===== src/rtl/hilo_pkg.sv =====
// rtl/hilo_pkg.sv - shared op codes, FSM states and defaults for the HI/LO divide controller
package hilo_pkg;

    typedef enum logic [2:0] {
        OP_NONE = 3'd0,
        OP_DIV  = 3'd1,
        OP_DIVU = 3'd2,
        OP_MTHI = 3'd3,
        OP_MTLO = 3'd4,
        OP_MFHI = 3'd5,
        OP_MFLO = 3'd6,
        OP_RSVD = 3'd7
    } op_code_t;

    typedef enum logic [1:0] {
        ST_IDLE  = 2'd0,
        ST_BUSY  = 2'd1,
        ST_DRAIN = 2'd2
    } state_t;

    localparam int TIMEOUT_CYCLES_DEFAULT = 40;

endpackage


===== src/rtl/hilo_divide_control.sv =====
// rtl/hilo_divide_control.sv - issues DIV/DIVU to the iterative divider, stalls EX, owns HI/LO
module hilo_divide_control
    import hilo_pkg::*;
#(
    parameter int TIMEOUT_CYCLES = TIMEOUT_CYCLES_DEFAULT
) (
    input  logic        clock,
    input  logic        reset,
    input  logic        op_valid,
    input  logic [2:0]  op_code,
    input  logic [31:0] op_rs,
    input  logic [31:0] op_rt,
    input  logic        flush,
    output logic        stall,
    output logic [31:0] read_data,
    output logic [31:0] hi,
    output logic [31:0] lo,
    output logic        divide_request_valid,
    output logic        is_signed_input,
    output logic [31:0] input1,
    output logic [31:0] input2,
    input  logic [31:0] divide_result,
    input  logic [31:0] divide_remain,
    input  logic        divide_result_valid,
    output logic        div_timeout
);

    localparam int CW = $clog2(TIMEOUT_CYCLES + 1);
    localparam logic [CW-1:0] LIMIT = CW'(TIMEOUT_CYCLES);

    state_t         state;
    state_t         state_next;
    op_code_t       op;
    logic           is_div;
    logic           accept;
    logic           writeback;
    logic           mt_write;
    logic [CW-1:0]  wait_count;

    assign op     = op_code_t'(op_code);
    assign is_div = (op == OP_DIV) || (op == OP_DIVU);

    always_comb begin
        state_next = state;
        stall      = 1'b0;
        accept     = 1'b0;
        writeback  = 1'b0;
        case (state)
            ST_IDLE: begin
                if (op_valid && is_div && !flush) begin
                    accept     = 1'b1;
                    stall      = 1'b1;
                    state_next = ST_BUSY;
                end
            end
            ST_BUSY: begin
                stall = !divide_result_valid;
                if (divide_result_valid) begin
                    writeback  = !flush;
                    state_next = ST_IDLE;
                end else if (flush) begin
                    state_next = ST_DRAIN;
                end
            end
            ST_DRAIN: begin
                // The divider cannot be aborted, so a new divide waits for the drained result.
                stall = op_valid && is_div && !flush;
                if (divide_result_valid) begin
                    state_next = ST_IDLE;
                end
            end
            default: state_next = ST_IDLE;
        endcase
    end

    assign mt_write = op_valid && !flush && (state != ST_BUSY);

    always_comb begin
        case (op)
            OP_MFHI: read_data = hi;
            OP_MFLO: read_data = lo;
            default: read_data = 32'd0;
        endcase
    end

    always_ff @(posedge clock) begin
        if (reset) begin
            state <= ST_IDLE;
        end else begin
            state <= state_next;
        end
    end

    always_ff @(posedge clock) begin
        if (reset) begin
            divide_request_valid <= 1'b0;
            is_signed_input      <= 1'b0;
            input1               <= 32'd0;
            input2               <= 32'd1;
        end else if (accept) begin
            divide_request_valid <= 1'b1;
            is_signed_input      <= (op == OP_DIV);
            input1               <= op_rs;
            input2               <= op_rt;
        end else if ((state != ST_IDLE) && divide_result_valid) begin
            divide_request_valid <= 1'b0;
        end
    end

    always_ff @(posedge clock) begin
        if (reset) begin
            hi <= 32'd0;
            lo <= 32'd0;
        end else if (writeback) begin
            lo <= divide_result;
            hi <= divide_remain;
        end else if (mt_write) begin
            if (op == OP_MTHI) hi <= op_rs;
            if (op == OP_MTLO) lo <= op_rs;
        end
    end

    // Saturating wait counter; the flag is sticky while the FSM keeps waiting.
    always_ff @(posedge clock) begin
        if (reset) begin
            wait_count  <= '0;
            div_timeout <= 1'b0;
        end else if (state == ST_IDLE) begin
            wait_count <= '0;
        end else if (wait_count != LIMIT) begin
            wait_count <= wait_count + 1'b1;
            if (wait_count == LIMIT - 1'b1) div_timeout <= 1'b1;
        end
    end

endmodule


===== config.mk =====
export PLATFORM = ihp-sg13g2
export DESIGN_NAME = hilo_divide_control
export DESIGN_NICKNAME = d
export VERILOG_FILES = /design/src/rtl/hilo_pkg.sv /design/src/rtl/hilo_divide_control.sv
export SDC_FILE = /design/constraint.sdc
export NUM_CORES = 1
export LEC_CHECK = 0
export BUFFER_PORTS_ARGS = -buffer_cell sg13g2_buf_2
export CORE_MARGIN = 30
export CORE_UTILIZATION = 45
export CTS_CLUSTER_SIZE = 8
export DETAILED_ROUTE_END_ITERATION = 10
export GPL_TIMING_DRIVEN = 0
export PLACE_DENSITY_LB_ADDON = 0.12
export SLEW_MARGIN = 20
export SYNTH_ARGS = -nofsm -noshare
export SYNTH_HDL_FRONTEND = slang
export SYNTH_SLANG_ARGS = --single-unit

===== constraint.sdc =====
create_clock -name clock -period 1.7 [get_ports clock]
set_input_delay 0.34 -clock clock [delete_from_list [all_inputs] [get_ports clock]]
set_output_delay 0.34 -clock clock [all_outputs]
set_load 0.02 [all_outputs]

===== ihp-sg13g2_excerpts/config.mk =====
# Excerpt of ihp-sg13g2/config.mk
# The design's config.mk overrides what is set with ?=.
export DONT_USE_CELLS += \
sg13g2_lgcp_1 \
sg13g2_sighold \
sg13g2_slgcp_1 \
sg13g2_dfrbp_2
export IO_PLACER_V ?= Metal2
export IO_PLACER_H ?= Metal3
export CORE_MARGIN ?= 17.5
export PLACE_DENSITY ?= 0.65
export MIN_ROUTING_LAYER    ?= Metal2
export MAX_ROUTING_LAYER    ?= Metal5

===== ihp-sg13g2_excerpts/tech.lef =====
# Excerpt of ihp-sg13g2/lef/sg13g2_tech.lef
LAYER Metal1
  TYPE ROUTING ;
  DIRECTION HORIZONTAL ;
  PITCH 0.42 ;
  WIDTH 0.16 ;
END Metal1
LAYER Metal2
  TYPE ROUTING ;
  DIRECTION VERTICAL ;
  PITCH 0.48 ;
  WIDTH 0.20 ;
END Metal2
LAYER Metal3
  TYPE ROUTING ;
  DIRECTION HORIZONTAL ;
  PITCH 0.42 ;
  WIDTH 0.20 ;
END Metal3
LAYER Metal4
  TYPE ROUTING ;
  DIRECTION VERTICAL ;
  PITCH 0.48 ;
  WIDTH 0.20 ;
END Metal4
LAYER Metal5
  TYPE ROUTING ;
  DIRECTION HORIZONTAL ;
  PITCH 0.42 ;
  WIDTH 0.20 ;
END Metal5
# Excerpt of ihp-sg13g2/lef/sg13g2_stdcell.lef
SITE CoreSite
  CLASS CORE ;
  SIZE 0.48 BY 3.78 ;
END CoreSite

===== ihp-sg13g2_excerpts/setRC.tcl =====
# Excerpt of ihp-sg13g2/setRC.tcl
# Resistance in kohm and capacitance in pF, per um of wire. Final timing uses extracted values instead.
set_layer_rc -layer Metal2 -resistance 2.53519E-03 -capacitance 1.69121E-04
set_layer_rc -layer Metal3 -resistance 1.54329E-03 -capacitance 1.82832E-04
set_layer_rc -layer Metal4 -resistance 6.31424E-04 -capacitance 1.66454E-04
set_layer_rc -layer Metal5 -resistance 6.84051E-04 -capacitance 8.57431E-05
set_wire_rc -signal -resistance 2.07259E-03 -capacitance 1.73072E-04
set_wire_rc -clock -resistance 2.48603E-03 -capacitance 1.44812E-04

===== ihp-sg13g2_excerpts/cells.lib =====
/* An excerpt, not the whole library; the values are those that the flow read. It holds, for a
   selection of cell families, the type with the most instances after synthesis of the first run. It
   also covers part of the worst setup path after synthesis of the first run. Delay tables are given
   for some arcs of that path. Of an arc's conditions, only those that set its delay on the path are
   kept. Everything else is left out. */
/* ihp-sg13g2/lib/sg13g2_stdcell_typ_1p20V_25C.lib */
library (sg13g2_stdcell_typ_1p20V_25C) {
  delay_model : table_lookup;
  capacitive_load_unit (1,pf);
  leakage_power_unit : "1pW";
  time_unit : "1ns";
  voltage_unit : "1V";
  input_threshold_pct_fall : 50;
  input_threshold_pct_rise : 50;
  nom_temperature : 25;
  nom_voltage : 1.2;
  output_threshold_pct_fall : 50;
  output_threshold_pct_rise : 50;
  slew_lower_threshold_pct_fall : 20;
  slew_lower_threshold_pct_rise : 20;
  slew_upper_threshold_pct_fall : 80;
  slew_upper_threshold_pct_rise : 80;
  operating_conditions (sg13g2_stdcell_typ_1p20V_25C) {
    process : 1;
    temperature : 25;
    voltage : 1.2;
  }
  lu_table_template (TIMING_DELAY_7x7ds1) {
    variable_1 : input_net_transition;
    variable_2 : total_output_net_capacitance;
  }
  cell (sg13g2_a21oi_1) {
    area : 9.072;
    cell_leakage_power : 114.477;
    pin (Y) {
      direction : "output";
      function : "!((A1*A2)+B1)";
      max_capacitance : 0.3;
    }
    pin (A1) {
      direction : "input";
      capacitance : 0.00301392;
    }
    pin (A2) {
      direction : "input";
      capacitance : 0.00304949;
    }
    pin (B1) {
      direction : "input";
      capacitance : 0.00287829;
    }
  }
  cell (sg13g2_a22oi_1) {
    area : 10.8486;
    pin (Y) {
      direction : "output";
      function : "!((A1*A2)+(B1*B2))";
      max_capacitance : 0.3;
      timing () {
        related_pin : "B1";
        timing_sense : negative_unate;
        timing_type : combinational;
        when : "(A1 * !A2)";
        cell_fall (TIMING_DELAY_7x7ds1) {
          index_1 ("0.0186, 0.0966, 0.174, 0.3294, 0.6408, 1.263, 2.5074");
          index_2 ("0.001, 0.0234, 0.039, 0.0648, 0.108, 0.18, 0.3");
          values ( \
            "0.0392895, 0.132523, 0.196442, 0.30198, 0.478713, 0.772767, 1.26256", \
            "0.0650739, 0.169775, 0.234439, 0.340291, 0.517098, 0.811561, 1.30114", \
            "0.0807496, 0.201356, 0.269038, 0.376183, 0.553323, 0.847641, 1.33809", \
            "0.101953, 0.253105, 0.329126, 0.443632, 0.624518, 0.919581, 1.40981", \
            "0.129183, 0.333669, 0.427206, 0.559187, 0.756708, 1.06264, 1.55541", \
            "0.164868, 0.452975, 0.575339, 0.742205, 0.976654, 1.3183, 1.8381", \
            "0.213162, 0.613124, 0.787726, 1.0131, 1.31454, 1.73101, 2.32556" \
          );
        }
      }
    }
    pin (A1) {
      direction : "input";
      capacitance : 0.00310361;
    }
    pin (A2) {
      direction : "input";
      capacitance : 0.00309569;
    }
    pin (B1) {
      direction : "input";
      capacitance : 0.00303787;
    }
    pin (B2) {
      direction : "input";
      capacitance : 0.00301539;
    }
  }
  cell (sg13g2_and2_1) {
    area : 9.072;
    pin (X) {
      direction : "output";
      function : "(A*B)";
      max_capacitance : 0.3;
      timing () {
        related_pin : "B";
        timing_sense : positive_unate;
        timing_type : combinational;
        cell_rise (TIMING_DELAY_7x7ds1) {
          index_1 ("0.0186, 0.0966, 0.174, 0.3294, 0.6408, 1.263, 2.5074");
          index_2 ("0.001, 0.0234, 0.039, 0.0648, 0.108, 0.18, 0.3");
          values ( \
            "0.0708644, 0.139707, 0.183297, 0.254913, 0.374553, 0.573992, 0.906072", \
            "0.101782, 0.171414, 0.21506, 0.286705, 0.406499, 0.60576, 0.938076", \
            "0.12286, 0.19369, 0.237393, 0.309169, 0.428788, 0.628273, 0.960245", \
            "0.153264, 0.226618, 0.270243, 0.341977, 0.461873, 0.661303, 0.993491", \
            "0.194895, 0.275986, 0.319144, 0.390797, 0.510158, 0.709518, 1.04161", \
            "0.249501, 0.343695, 0.388548, 0.460117, 0.57928, 0.778562, 1.11102", \
            "0.321032, 0.436225, 0.485923, 0.559083, 0.679413, 0.879465, 1.2122" \
          );
        }
      }
    }
    pin (A) {
      direction : "input";
      capacitance : 0.00254256;
    }
    pin (B) {
      direction : "input";
      capacitance : 0.00253612;
    }
  }
  cell (sg13g2_dfrbpq_1) {
    area : 48.9888;
    cell_leakage_power : 510.516;
    pin (Q) {
      direction : "output";
      function : "IQ";
      max_capacitance : 0.3;
    }
    pin (CLK) {
      direction : "input";
      capacitance : 0.00276968;
    }
    pin (D) {
      direction : "input";
      capacitance : 0.00141962;
    }
    pin (RESET_B) {
      direction : "input";
      capacitance : 0.00508666;
    }
    ff (IQ,IQN) {
      clear : "RESET_B'";
      clocked_on : "CLK";
      next_state : "D";
    }
  }
  cell (sg13g2_inv_1) {
    area : 5.4432;
    pin (Y) {
      direction : "output";
      function : "!(A)";
      max_capacitance : 0.3;
      timing () {
        related_pin : "A";
        timing_sense : negative_unate;
        timing_type : combinational;
        cell_rise (TIMING_DELAY_7x7ds1) {
          index_1 ("0.0186, 0.0966, 0.174, 0.3294, 0.6408, 1.263, 2.5074");
          index_2 ("0.001, 0.0234, 0.039, 0.0648, 0.108, 0.18, 0.3");
          values ( \
            "0.0205647, 0.0848969, 0.128137, 0.199515, 0.318905, 0.518173, 0.849492", \
            "0.0398334, 0.127379, 0.172342, 0.243951, 0.363448, 0.563548, 0.894211", \
            "0.0494593, 0.16103, 0.211237, 0.285953, 0.405855, 0.604919, 0.93662", \
            "0.06145, 0.213087, 0.276414, 0.363301, 0.491278, 0.693125, 1.02497", \
            "0.0755205, 0.288689, 0.374069, 0.487653, 0.64212, 0.86334, 1.20383", \
            "0.0904964, 0.386189, 0.508826, 0.663145, 0.869187, 1.1435, 1.52963", \
            "0.103076, 0.507299, 0.680755, 0.904929, 1.19043, 1.56201, 2.05537" \
          );
        }
      }
    }
    pin (A) {
      direction : "input";
      capacitance : 0.00286745;
    }
  }
  cell (sg13g2_nand2_1) {
    area : 7.2576;
    cell_leakage_power : 81.2456;
    pin (Y) {
      direction : "output";
      function : "!(A*B)";
      max_capacitance : 0.3;
    }
    pin (A) {
      direction : "input";
      capacitance : 0.00288593;
    }
    pin (B) {
      direction : "input";
      capacitance : 0.00297812;
    }
  }
  cell (sg13g2_nor2_1) {
    area : 7.2576;
    cell_leakage_power : 82.9235;
    pin (Y) {
      direction : "output";
      function : "!(A+B)";
      max_capacitance : 0.3;
    }
    pin (A) {
      direction : "input";
      capacitance : 0.00304068;
    }
    pin (B) {
      direction : "input";
      capacitance : 0.00291906;
    }
  }
}

Use of the excerpt's cells after synthesis of the first run
Cells by type
  a21oi_1: count 161, area of all instances 1460.6 µm²
  dfrbpq_1: count 139, area of all instances 6809.4 µm²
  nand2_1: count 130, area of all instances 943.5 µm²
  nor2_1: count 77, area of all instances 558.8 µm²
  inv_1: count 67, area of all instances 364.7 µm²
  a22oi_1: count 32, area of all instances 347.2 µm²
  and2_1: count 3, area of all instances 27.2 µm²
  other types (24): count 179, area of all instances 2605.5 µm²
  total: count 788, area of all instances 13116.9 µm²

Worst setup path after synthesis of the first run, arc by arc
OpenSTA, ideal clock, no wires.
Start of the path
  kind: in2out
  input arrival: 0.3400 ns
Arc by arc
  nor2b_1: timing arc B_N -> Y, edge in and out rise -> rise, input transition 0.0000 ns, load capacitance 0.0057 pF, cell delay 0.0912 ns
  and2_1: timing arc B -> X, edge in and out rise -> rise, input transition 0.0652 ns, load capacitance 0.0023 pF, cell delay 0.0933 ns
  buf_1: timing arc A -> X, edge in and out rise -> rise, input transition 0.0248 ns, load capacitance 0.0132 pF, cell delay 0.0882 ns
  buf_1: timing arc A -> X, edge in and out rise -> rise, input transition 0.0634 ns, load capacitance 0.0318 pF, cell delay 0.1582 ns
  a22oi_1: timing arc B1 -> Y, edge in and out rise -> fall, input transition 0.1375 ns, load capacitance 0.0028 pF, cell delay 0.0825 ns
  inv_1: timing arc A -> Y, edge in and out fall -> rise, input transition 0.0618 ns, load capacitance 0.0200 pF, cell delay 0.0967 ns
At the end point
  data arrival time: 0.9502 ns
  required time: 1.3600 ns
  slack: 0.4098 ns

==> reports/qor.log, run 1 <==
INFO  clock_network  clock-sinks=139
INFO  logic_synthesis synthMostInstantiatedCell=a21oi_1
INFO  logic_synthesis synth.yosys.warnings=1
INFO  clock_network  clk_root_buffer_cell=buf_8
INFO  timing         final_hold_violation_count=0
INFO  logic_synthesis synthesis.instances=788
INFO  critical_path  critPathBufInv=6
INFO  die            fp.dieArea=0.0532mm²
INFO  clock_network  clk_pin_slew=0.02ns
INFO  routing        vias=7,514
INFO  critical_path  crit_arrival=1.28ns
INFO  timing         pins_over_their_fanout_limit=1
INFO  clock_network  maximum_buffer_depth_of_the_clock_tree=3
INFO  die            core=0.0290mm²
INFO  logic_synthesis ys_top_cells_by_count=a21oi_1, dfrbpq_1, nand2_1
INFO  pwr            power.static_leakage=0.758µW
INFO  critical_path  setup.worst_path.start_class=input pin
INFO  critical_path  worstPathCellList=buf_2 > nand2b_1 > nor2_2 > buf_8 > buf_1 > buf_2 > a22oi_1 > inv_1 > buf_2
INFO  die            tap_count=0
INFO  critical_path  timing.critical_path.to_type=output port
INFO  timing         worst_slew_margin_rel=91.1%
INFO  logic_synthesis post_synth_instance_area=0.0131mm²
INFO  pwr            total_power=9190µW
INFO  cells_and_area area.growth.synth_to_final=44.6%
INFO  critical_path  worstPathRequired=1.36ns
INFO  run_status     failing_checks=fanout limit
INFO  critical_path  timing.critical_path.mode_cell=buf_2
INFO  cells_and_area final_nets=1,481
INFO  min_path       hold_class=input pin to flip-flop
INFO  flow_run       max-cap-violations=0
INFO  timing         clock_skew=0.00791ns
INFO  critical_path  critical_path_class=input pin to output port
INFO  critical_path  worstPathMaxFanout=8
INFO  die            placement_rows=45
INFO  die            dieHeight=231µm
INFO  die            initial_core_utilization=45.3%
INFO  timing         slew_worst_pin=0.223ns
INFO  timing         max_clock_freq=616MHz
INFO  clock_network  clk_latency=0.37ns
INFO  die            die_w=231µm
INFO  timing         tns=0ns
INFO  logic_synthesis syn-mean-instance-area=16.6µm²
INFO  cells_and_area antenna-diode-count=0
INFO  pwr            vdd.ir_drop.worst=0.00575V
INFO  timing         final_max_slew_viol_count=0
INFO  cells_and_area final_core_util=65.5%
INFO  clock_network  tritoncts_clock_tree=done
INFO  routing        avgViaCountPerCell=5.55
INFO  timing         post-route-min-period=1.62ns
INFO  pwr            power_per_cell_area=485mW/mm²
INFO  routing        highest-signal-layer=Metal5
INFO  run_status     status=finished, violations left
INFO  logic_synthesis post_synth_main_area_contributors=dfrbpq_1, a21oi_1, nand2_1
INFO  die            ioPinCount=300
INFO  routing        final_antenna_net_count=0
INFO  timing         finalSetupViolCount=0
INFO  routing        metal3WireLength=19.5mm
INFO  logic_synthesis ys_dominant_reg_cell=dfrbpq_1
INFO  global_route   grt_util_all_layers=10.8%
INFO  cells_and_area finish.cell_count_without_fillers=1,354
INFO  placement      buffer_ports.inserted=297
INFO  routing        drt_iter0_markers=449
INFO  clock_network  cts_buffers=49
INFO  logic_synthesis synth_top_cell_by_area=dfrbpq_1
INFO  critical_path  cp_slowest_cell=buf_2
INFO  clock_network  postCtsHoldBufs=0
INFO  routing        firstDrtPassIters=4
INFO  global_route   via_count_of_the_first_global_routing_pass=7,797
INFO  critical_path  critical_path.top_delay_family=buffers and inverters
INFO  logic_synthesis ys_seq_elements=139
INFO  logic_synthesis synth_cell_types=31
INFO  routing        drt-metal2-wl=23.2mm
INFO  logic_synthesis yosysSeqAreaShare=51.9%
INFO  global_route   grt_max_degree=17
INFO  cells_and_area drive_gt1_share=31.4%
INFO  routing        totalWireLength=44.2mm
INFO  clock_network  cts.htree.levels=5
INFO  timing         finalCritPeriodShare=95.6%
INFO  routing        route.detailed.drc=0
INFO  placement      placedCellCount=1,291
INFO  placement      post-dp-hpwl=36.9mm
INFO  critical_path  worst_path_largest_cell_delay=0.19ns
INFO  logic_synthesis synthDominantCellAreaShare=51.9%
INFO  global_route   grt_antenna_before_repair=0
INFO  routing        metal4RoutedLength=1.44mm
INFO  global_route   grt_pass1_wl=63.2mm
INFO  placement      globalplace.congestion=0.590
INFO  global_route   grt_overflow=0
INFO  routing        drt-wirelength-per-cell=32.6µm
## repair_timing
item,4_1_cts,5_1_grt
endpoints found under the hold margin,0,0
pin swaps,0,2
setup endpoints to repair,82,40
gates resized for setup,15,8
setup buffers,0,4
## flip-flops by register name, summed over array words and instances (netlist names)
signal	count
div_timeout	1
divide_request_valid	1
hi	32
input1	32
input2	32
is_signed_input	1
lo	32
state	2
wait_count	6
## final timing paths
check                            from           end  slack [ns]  depth (start not counted)
setup / recovery           op_code[0]  read_data[3]        0.08                          9
setup reg to reg             state[0]        lo[11]        0.09                         11
hold reg to reg             input1[5]     input1[5]        0.30                          2
hold / removal    divide_result_valid      state[1]        0.12                          2
## worst reg2reg max path: cells and delay by family (launching register included)
family	cells	stage delay [ns]
buf+inv	7	0.75
simple gates	3	0.34
flops	1	0.23
compound gates	1	0.14
## power breakdown
| group | total, µW | switching, µW | internal, µW |
|---|---|---|---|
| combinational | 583 | 347 | 235 |
| clock | 4040 | 1240 | 2810 |
| sequential | 4570 | 35.5 | 4530 |
## kinds of logic (layout without fill, tap and decap cells)
family | after synthesis | count (layout) | synth area share, %
AO/OA/AOI/OAI | 261 | 261 | 21.2
XOR/XNOR | 6 | 6 | 0.664
buffers and inverters | 145 | 573 | 12.2
flip-flops | 139 | 139 | 51.9
other | 1 | 139 | 0.0553
AND/OR/NAND/NOR | 236 | 236 | 14.0
## cell usage in the layout (no fill, tap or decap), drive strengths merged, types with 7 or more instances in the layout
master,count
nor2,77
tiehi,139
a21oi,162
inv,78
nand2,130
nand2b,7
dfrbpq,139
a221oi,64
buf,495
a22oi,32
## stage by stage
step	worst slack, ns	hold WS (ns)	area (µm²)
2_1_floorplan	0.410	0.299	14100
3_5_place_dp	-0.479	0.290	17300
5_1_grt	-0.00308	0.103	19000
3_3_place_gp	-0.148	0.285	16800
4_1_cts	0.000121	0.106	18900
6_report	0.0756	0.123	19000
## layer usage
metal   GRT usage [%]  vias up
Metal5              0        -
Metal2           26.9     3507
Metal4          0.388        2
Metal1              -     3818
Metal3           17.0      187
## cell type report
type,instances,area [µm²]
Sequential cell,139,6810
Clock inverter,11,59.9
Tie cell,139,1010
Timing Repair Buffer,369,3290
Buffer,77,1220
Clock buffer,49,1500
Multi-Input combinational cell,503,4710
Inverter,67,365
Fill cell,1515,10000
No activity file was read; power rests on OpenSTA's default activity.
==> run 2: changes to the inputs <==
--- a/config.mk
+++ b/config.mk
@@ -6,8 +6,9 @@
 export NUM_CORES = 1
 export LEC_CHECK = 0
 export BUFFER_PORTS_ARGS = -buffer_cell sg13g2_buf_2
+export CAP_MARGIN = 0
 export CORE_MARGIN = 30
-export CORE_UTILIZATION = 45
+export CORE_UTILIZATION = 55
 export CTS_CLUSTER_SIZE = 8
 export DETAILED_ROUTE_END_ITERATION = 10
 export GPL_TIMING_DRIVEN = 0
==> run 2 against run 1 <==
Against the previous run: the run still ends with fanout limit unresolved; power is 0.14% higher; hold slack worse by 0.014 ns; clock power hardly changed; die area is 14% lower; flip-flop and latch count stayed put; highest routed layer is now Metal4.
==> reports/qor.log, run 2 (synthesis gave the netlist of run 1 again) <==
INFO  critical_path  critical_path_class=flip-flop to flip-flop
INFO  clock_network  cts_buffers=49
INFO  global_route   grt_antenna_before_repair=0
INFO  routing        route.detailed.drc=0
INFO  timing         finalCritPeriodShare=96.5%
INFO  cells_and_area layout.cell_area.non_filler=0.0190mm²
INFO  placement      buffer_ports.inserted=297
INFO  cells_and_area layout.cells.most_common=buf_2
INFO  routing        drt_iter0_markers=556
INFO  critical_path  worst_path_largest_cell_delay=0.23ns
INFO  timing         post-route-min-period=1.64ns
INFO  timing         final_max_slew_viol_count=0
INFO  global_route   grt_pass1_wl=61.0mm
INFO  critical_path  reg2reg_setup_slack=0.06ns
INFO  pwr            clock_network_fraction_of_total_power=44.0%
INFO  critical_path  timing.critical_path.to_type=flip-flop
INFO  routing        final_antenna_net_count=0
INFO  timing         tns=0ns
INFO  placement      dpl_cell_area=0.0173mm²
INFO  clock_network  clk_root_buffer_cell=buf_8
INFO  die            tap_count=0
INFO  die            initial_core_utilization=56.3%
INFO  routing        drt-wirelength-per-cell=32.3µm
INFO  die            ioPinCount=300
INFO  global_route   grt_overflow=0
INFO  global_route   grt_util_all_layers=12.2%
INFO  timing         final_hold_violation_count=0
INFO  clock_network  maximum_buffer_depth_of_the_clock_tree=3
INFO  run_status     failing_checks=fanout limit
INFO  clock_network  cts.htree.levels=5
INFO  cells_and_area final_nets=1,478
INFO  routing        vias=7,882
INFO  die            dieHeight=214µm
INFO  global_route   via_count_of_the_first_global_routing_pass=7,825
INFO  timing         pins_over_their_fanout_limit=1
INFO  routing        firstDrtPassIters=4
INFO  critical_path  timing.critical_path.mode_cell=buf_8
INFO  run_status     status=finished, violations left
INFO  pwr            switchingPower=1630µW
INFO  pwr            power_per_cell_area=486mW/mm²
INFO  critical_path  crit_arrival=1.85ns
INFO  pwr            power.static_leakage=0.432µW
INFO  critical_path  worstPathRequired=1.91ns
INFO  pwr            power.share.switching=17.7%
INFO  timing         slew_worst_pin=0.242ns
INFO  timing         worst_slew_margin_rel=90.4%
INFO  min_path       hold_class=input pin to flip-flop
INFO  placement      globalplace.congestion=0.590
INFO  routing        avgViaCountPerCell=5.83
INFO  flow_run       max-cap-violations=0
INFO  timing         unrepaired_setup_endpoints_after_global_routing=no
INFO  cells_and_area layout.cells.most_common_list=buf_2, a21oi_1, dfrbpq_1, tiehi, nand2_1
INFO  die            core=0.0233mm²
INFO  pwr            p_int=7570µW
INFO  timing         clock_skew=0.00769ns
INFO  routing        totalWireLength=43.6mm
INFO  clock_network  clk_latency=0.37ns
INFO  pwr            comb_power_share=6.3%
INFO  die            placement_rows=40
INFO  clock_network  clock-sinks=139
INFO  pwr            total_power=9210µW
INFO  critical_path  worstPathMaxFanout=8
INFO  pwr            vdd.ir_drop.worst=0.0105V
INFO  cells_and_area area.growth.synth_to_final=44.5%
INFO  critical_path  setup.worst_path.start_class=flip-flop
INFO  critical_path  worstPathCellList=nor2b_2 > buf_8 > buf_2 > and2_1 > buf_8 > buf_16 > buf_8 > buf_16 > buf_2 > a21oi_2 > a221oi_1
INFO  placement      post-dp-hpwl=35.7mm
INFO  timing         max_clock_freq=609MHz
INFO  die            die_w=214µm
INFO  cells_and_area antenna-diode-count=0
INFO  timing         timing.hold.ws=0.109ns
INFO  cells_and_area drive_gt1_share=31.6%
INFO  timing         finalSetupViolCount=0
INFO  clock_network  clk_pin_slew=0.03ns
INFO  pwr            seq_power_share=49.6%
INFO  die            fp.dieArea=0.0460mm²
INFO  clock_network  tritoncts_clock_tree=done
INFO  critical_path  cp_slowest_cell=dfrbpq_1
INFO  global_route   grt_max_degree=17
run 2: cell types whose count changed in the layout (fill, tap and decap cells not counted), sizes merged:
cell  delta
buf      -3
run 2: area by class of cell:
class	count	area (µm²)
Buffer	77	1220
Clock buffer	49	1500
Clock inverter	11	59.9
Fill cell	929	4350
Inverter	67	365
Multi-Input combinational cell	503	4720
Sequential cell	139	6810
Tie cell	139	1010
Timing Repair Buffer	366	3260
run 2: layer usage:
layer   GRT usage [%]  wire (µm)
Metal2           30.4      21900
Metal5              0          0
Metal3           18.7      19000
Metal4           1.04       2750
run 2: final timing paths:
path | start | end | cells after the start
max | state[0] | hi[1] | 11
min | divide_result_valid | state[1] | 2
max reg2reg | state[0] | hi[1] | 11
min reg2reg | input2[13] | input2[13] | 2
run 2: timing repair:
item | in CTS | in global routing
pin swaps | 0 | 2
setup endpoints to repair | 84 | 53
setup buffers | 0 | 1
hold buffers | 0 | 0
resized for setup | 14 | 10
run 2: metrics by stage:
step           cells  setup slack [ns]  util, %
2_1_floorplan    926             0.410        -
3_3_place_gp    1223           -0.0448     72.2
3_5_place_dp    1291            -0.430     74.3
4_1_cts         1350           0.00941     81.1
5_1_grt         1351           0.00245     81.3
6_report        1351            0.0593     81.3
run 2: power by group through the flow:
stage	registers [µW]	clock network [µW]	logic [µW]
3_5_place_dp	4600	0	561
2_1_floorplan	4640	0	235
4_1_cts	4570	4050	568
3_3_place_gp	4600	0	526
6_report	4570	4050	584
5_1_grt	4570	4230	634
run 2: critical path: cells and delay by family (launching register included):
kind                   cells  cell delay (ns)
AO/OA/AOI/OAI              2             0.28
AND/OR/NAND/NOR            2             0.27
buffers and inverters      7             0.70
flip-flops                 1             0.23
==> run 3: changes to the inputs <==
--- a/config.mk
+++ b/config.mk
@@ -8,12 +8,12 @@
 export BUFFER_PORTS_ARGS = -buffer_cell sg13g2_buf_2
 export CAP_MARGIN = 0
 export CORE_MARGIN = 30
-export CORE_UTILIZATION = 55
+export CORE_UTILIZATION = 45
+export CTS_BUF_LIST = sg13g2_buf_4
 export CTS_CLUSTER_SIZE = 8
 export DETAILED_ROUTE_END_ITERATION = 10
 export GPL_TIMING_DRIVEN = 0
 export PLACE_DENSITY_LB_ADDON = 0.12
-export SLEW_MARGIN = 20
 export SYNTH_ARGS = -nofsm -noshare
 export SYNTH_HDL_FRONTEND = slang
 export SYNTH_SLANG_ARGS = --single-unit
==> run 3 against run 2 <==
Against the previous run: critical path depth decreased by 2; combinational power fell by 0.7%; clock power is 51% lower; critical endpoint is now read_data[2]; utilization down 19 points; clock skew is 0.0029 ns higher; critical path type is now input pin to output port; register-to-register slack improved by 0.04 ns; first-iteration DRC count shrank 31%; the flow still finishes with violations (fanout limit); power down 23%; via count shrank 5.7%.
==> reports/qor.log, run 3 (synthesis gave the netlist of run 1 again) <==
INFO  routing        metal4RoutedLength=1.86mm
INFO  timing         tns=0ns
INFO  timing         finalCritPeriodShare=95.2%
INFO  timing         finalSetupViolCount=0
INFO  routing        avgViaCountPerCell=5.49
INFO  timing         max_clock_freq=618MHz
INFO  clock_network  clk_pin_slew=0.04ns
INFO  routing        metal3WireLength=19.5mm
INFO  clock_network  clock-sinks=139
INFO  placement      globalplace.congestion=0.590
INFO  die            placement_rows=45
INFO  critical_path  timing.critical_path.to_type=output port
INFO  timing         unrepaired_setup_endpoints_after_global_routing=no
INFO  pwr            comb_power_share=8.1%
INFO  cells_and_area layout.cells.most_common=buf_2
INFO  clock_network  cts_buffers=49
INFO  cells_and_area antenna-diode-count=0
INFO  routing        drt-metal2-wl=22.7mm
INFO  pwr            power.share.switching=18.3%
INFO  cells_and_area final_nets=1,480
INFO  clock_network  clk_root_buffer_cell=buf_4
INFO  cells_and_area layout.cells.most_common_list=buf_2, a21oi_1, dfrbpq_1, tiehi, nand2_1
INFO  clock_network  clk_latency=0.40ns
INFO  timing         post-route-min-period=1.62ns
INFO  pwr            power.static_leakage=0.780µW
INFO  timing         slew_worst_pin=0.223ns
INFO  cells_and_area drive_gt1_share=31.4%
INFO  global_route   grt_antenna_before_repair=0
INFO  run_status     status=finished, violations left
INFO  routing        final_antenna_net_count=0
INFO  pwr            total_power=7130µW
INFO  pwr            switchingPower=1300µW
INFO  clock_network  maximum_buffer_depth_of_the_clock_tree=3
INFO  clock_network  cts.htree.levels=5
INFO  pwr            vdd.ir_drop.worst=0.00729V
INFO  global_route   grt_max_degree=17
INFO  die            die_w=231µm
INFO  global_route   grt_util_all_layers=10.8%
INFO  critical_path  worstPathMaxFanout=8
INFO  routing        totalWireLength=44.0mm
INFO  global_route   grt_overflow=0
INFO  placement      post-dp-hpwl=36.9mm
INFO  global_route   via_count_of_the_first_global_routing_pass=7,801
INFO  pwr            power_per_cell_area=392mW/mm²
INFO  timing         worst_slew_margin_rel=91.1%
INFO  timing         final_hold_violation_count=0
INFO  timing         final_max_slew_viol_count=0
INFO  die            core=0.0290mm²
INFO  cells_and_area final_core_util=62.7%
INFO  die            fp.dieArea=0.0532mm²
INFO  pwr            seq_power_share=63.9%
INFO  critical_path  setup.worst_path.start_class=input pin
INFO  routing        route.detailed.drc=0
INFO  clock_network  tritoncts_clock_tree=done
INFO  critical_path  critical_path_class=input pin to output port
INFO  routing        drt-wirelength-per-cell=32.6µm
INFO  pwr            clock_network_fraction_of_total_power=28.0%
INFO  cells_and_area fillers=1,585
INFO  routing        drt_iter0_markers=384
INFO  placement      buffer_ports.inserted=297
INFO  cells_and_area area.growth.synth_to_final=38.5%
INFO  die            ioPinCount=300
INFO  critical_path  worstPathRequired=1.36ns
INFO  critical_path  crit_arrival=1.28ns
INFO  timing         clock_skew=0.0106ns
INFO  flow_run       max-cap-violations=0
INFO  global_route   grt_pass1_wl=63.2mm
INFO  die            dieHeight=231µm
INFO  run_status     failing_checks=fanout limit
INFO  timing         pins_over_their_fanout_limit=1
INFO  routing        firstDrtPassIters=4
INFO  min_path       hold_class=input pin to flip-flop
INFO  routing        vias=7,434
INFO  die            tap_count=0
INFO  die            initial_core_utilization=45.3%
INFO  pwr            p_int=5820µW
==> run 3: changes by cell type in the layout (fill, tap and decap cells not counted) <==
| cell | before | now |
|---|---|---|
| buf_1 | 76 | 79 |
| buf_8 | 52 | 19 |
| buf_16 | 23 | 7 |
| a21oi_1 | 160 | 161 |
| a21oi_2 | 2 | 1 |
| buf_2 | 327 | 325 |
| buf_4 | 14 | 64 |
==> run 3: cell type report <==
type | count | area [µm²] | share of cell area (%)
multi-input combinational | 503 | 4710 | 25.9
inverter | 67 | 365 | 2.01
clock inverter | 11 | 59.9 | 0.330
timing repair buffer | 368 | 3280 | 18.1
sequential | 139 | 6810 | 37.5
buffer | 77 | 1220 | 6.74
clock buffer | 49 | 711 | 3.91
tie | 139 | 1010 | 5.55
==> run 3: repair_timing <==
item	CTS	global route
setup endpoints to repair	82	40
hold buffers	0	0
setup buffers	0	3
pin swaps	0	1
gates resized for setup	15	8
==> run 3: path summary, 6_finish.rpt <==
kind	to	slack, ns	start	cells after the start
worst max-delay path	read_data[2]	0.08	op_code[0]	9
worst min-delay path	state[1]	0.1	divide_result_valid	2
worst max register to register	lo[9]	0.10	state[0]	11
worst min register to register	input2[15]	0.30	input2[15]	2
==> run 3: metrics by stage <==
step                      hold slack, ns  area [µm²]  std cells  setup WS (ns)
after detailed placement           0.290       17300       1291         -0.479
final                             0.0974       18200       1353         0.0823
after global routing              0.0522       18200       1353       0.000373
after CTS                         0.0784       18100       1350       0.000121
after global placement             0.285       16800       1223         -0.148
after floorplan                    0.299       14100        926          0.410
==> run 3: power groups by stage <==
stage          combinational (µW)  clock (µW)  sequential [µW]
2_1_floorplan                 235           0             4640
3_3_place_gp                  536           0             4600
3_5_place_dp                  569           0             4600
4_1_cts                       572        2000             4550
5_1_grt                       637        2170             4550
6_report                      580        1990             4550
==> run 3: layer usage <==
layer | global-route usage (%) | share of wire (%)
Metal5 | 0 | 0
Metal4 | 0.517 | 4.2
Metal3 | 17.1 | 44
Metal2 | 26.5 | 51
==> run 3: critical path, stage by stage <==
cell,delay [ns]
buf_2,0.07
nand2b_1,0.11
nor2_2,0.08
buf_8,0.09
buf_1,0.13
buf_2,0.19
a22oi_1,0.11
inv_1,0.05
buf_2,0.11
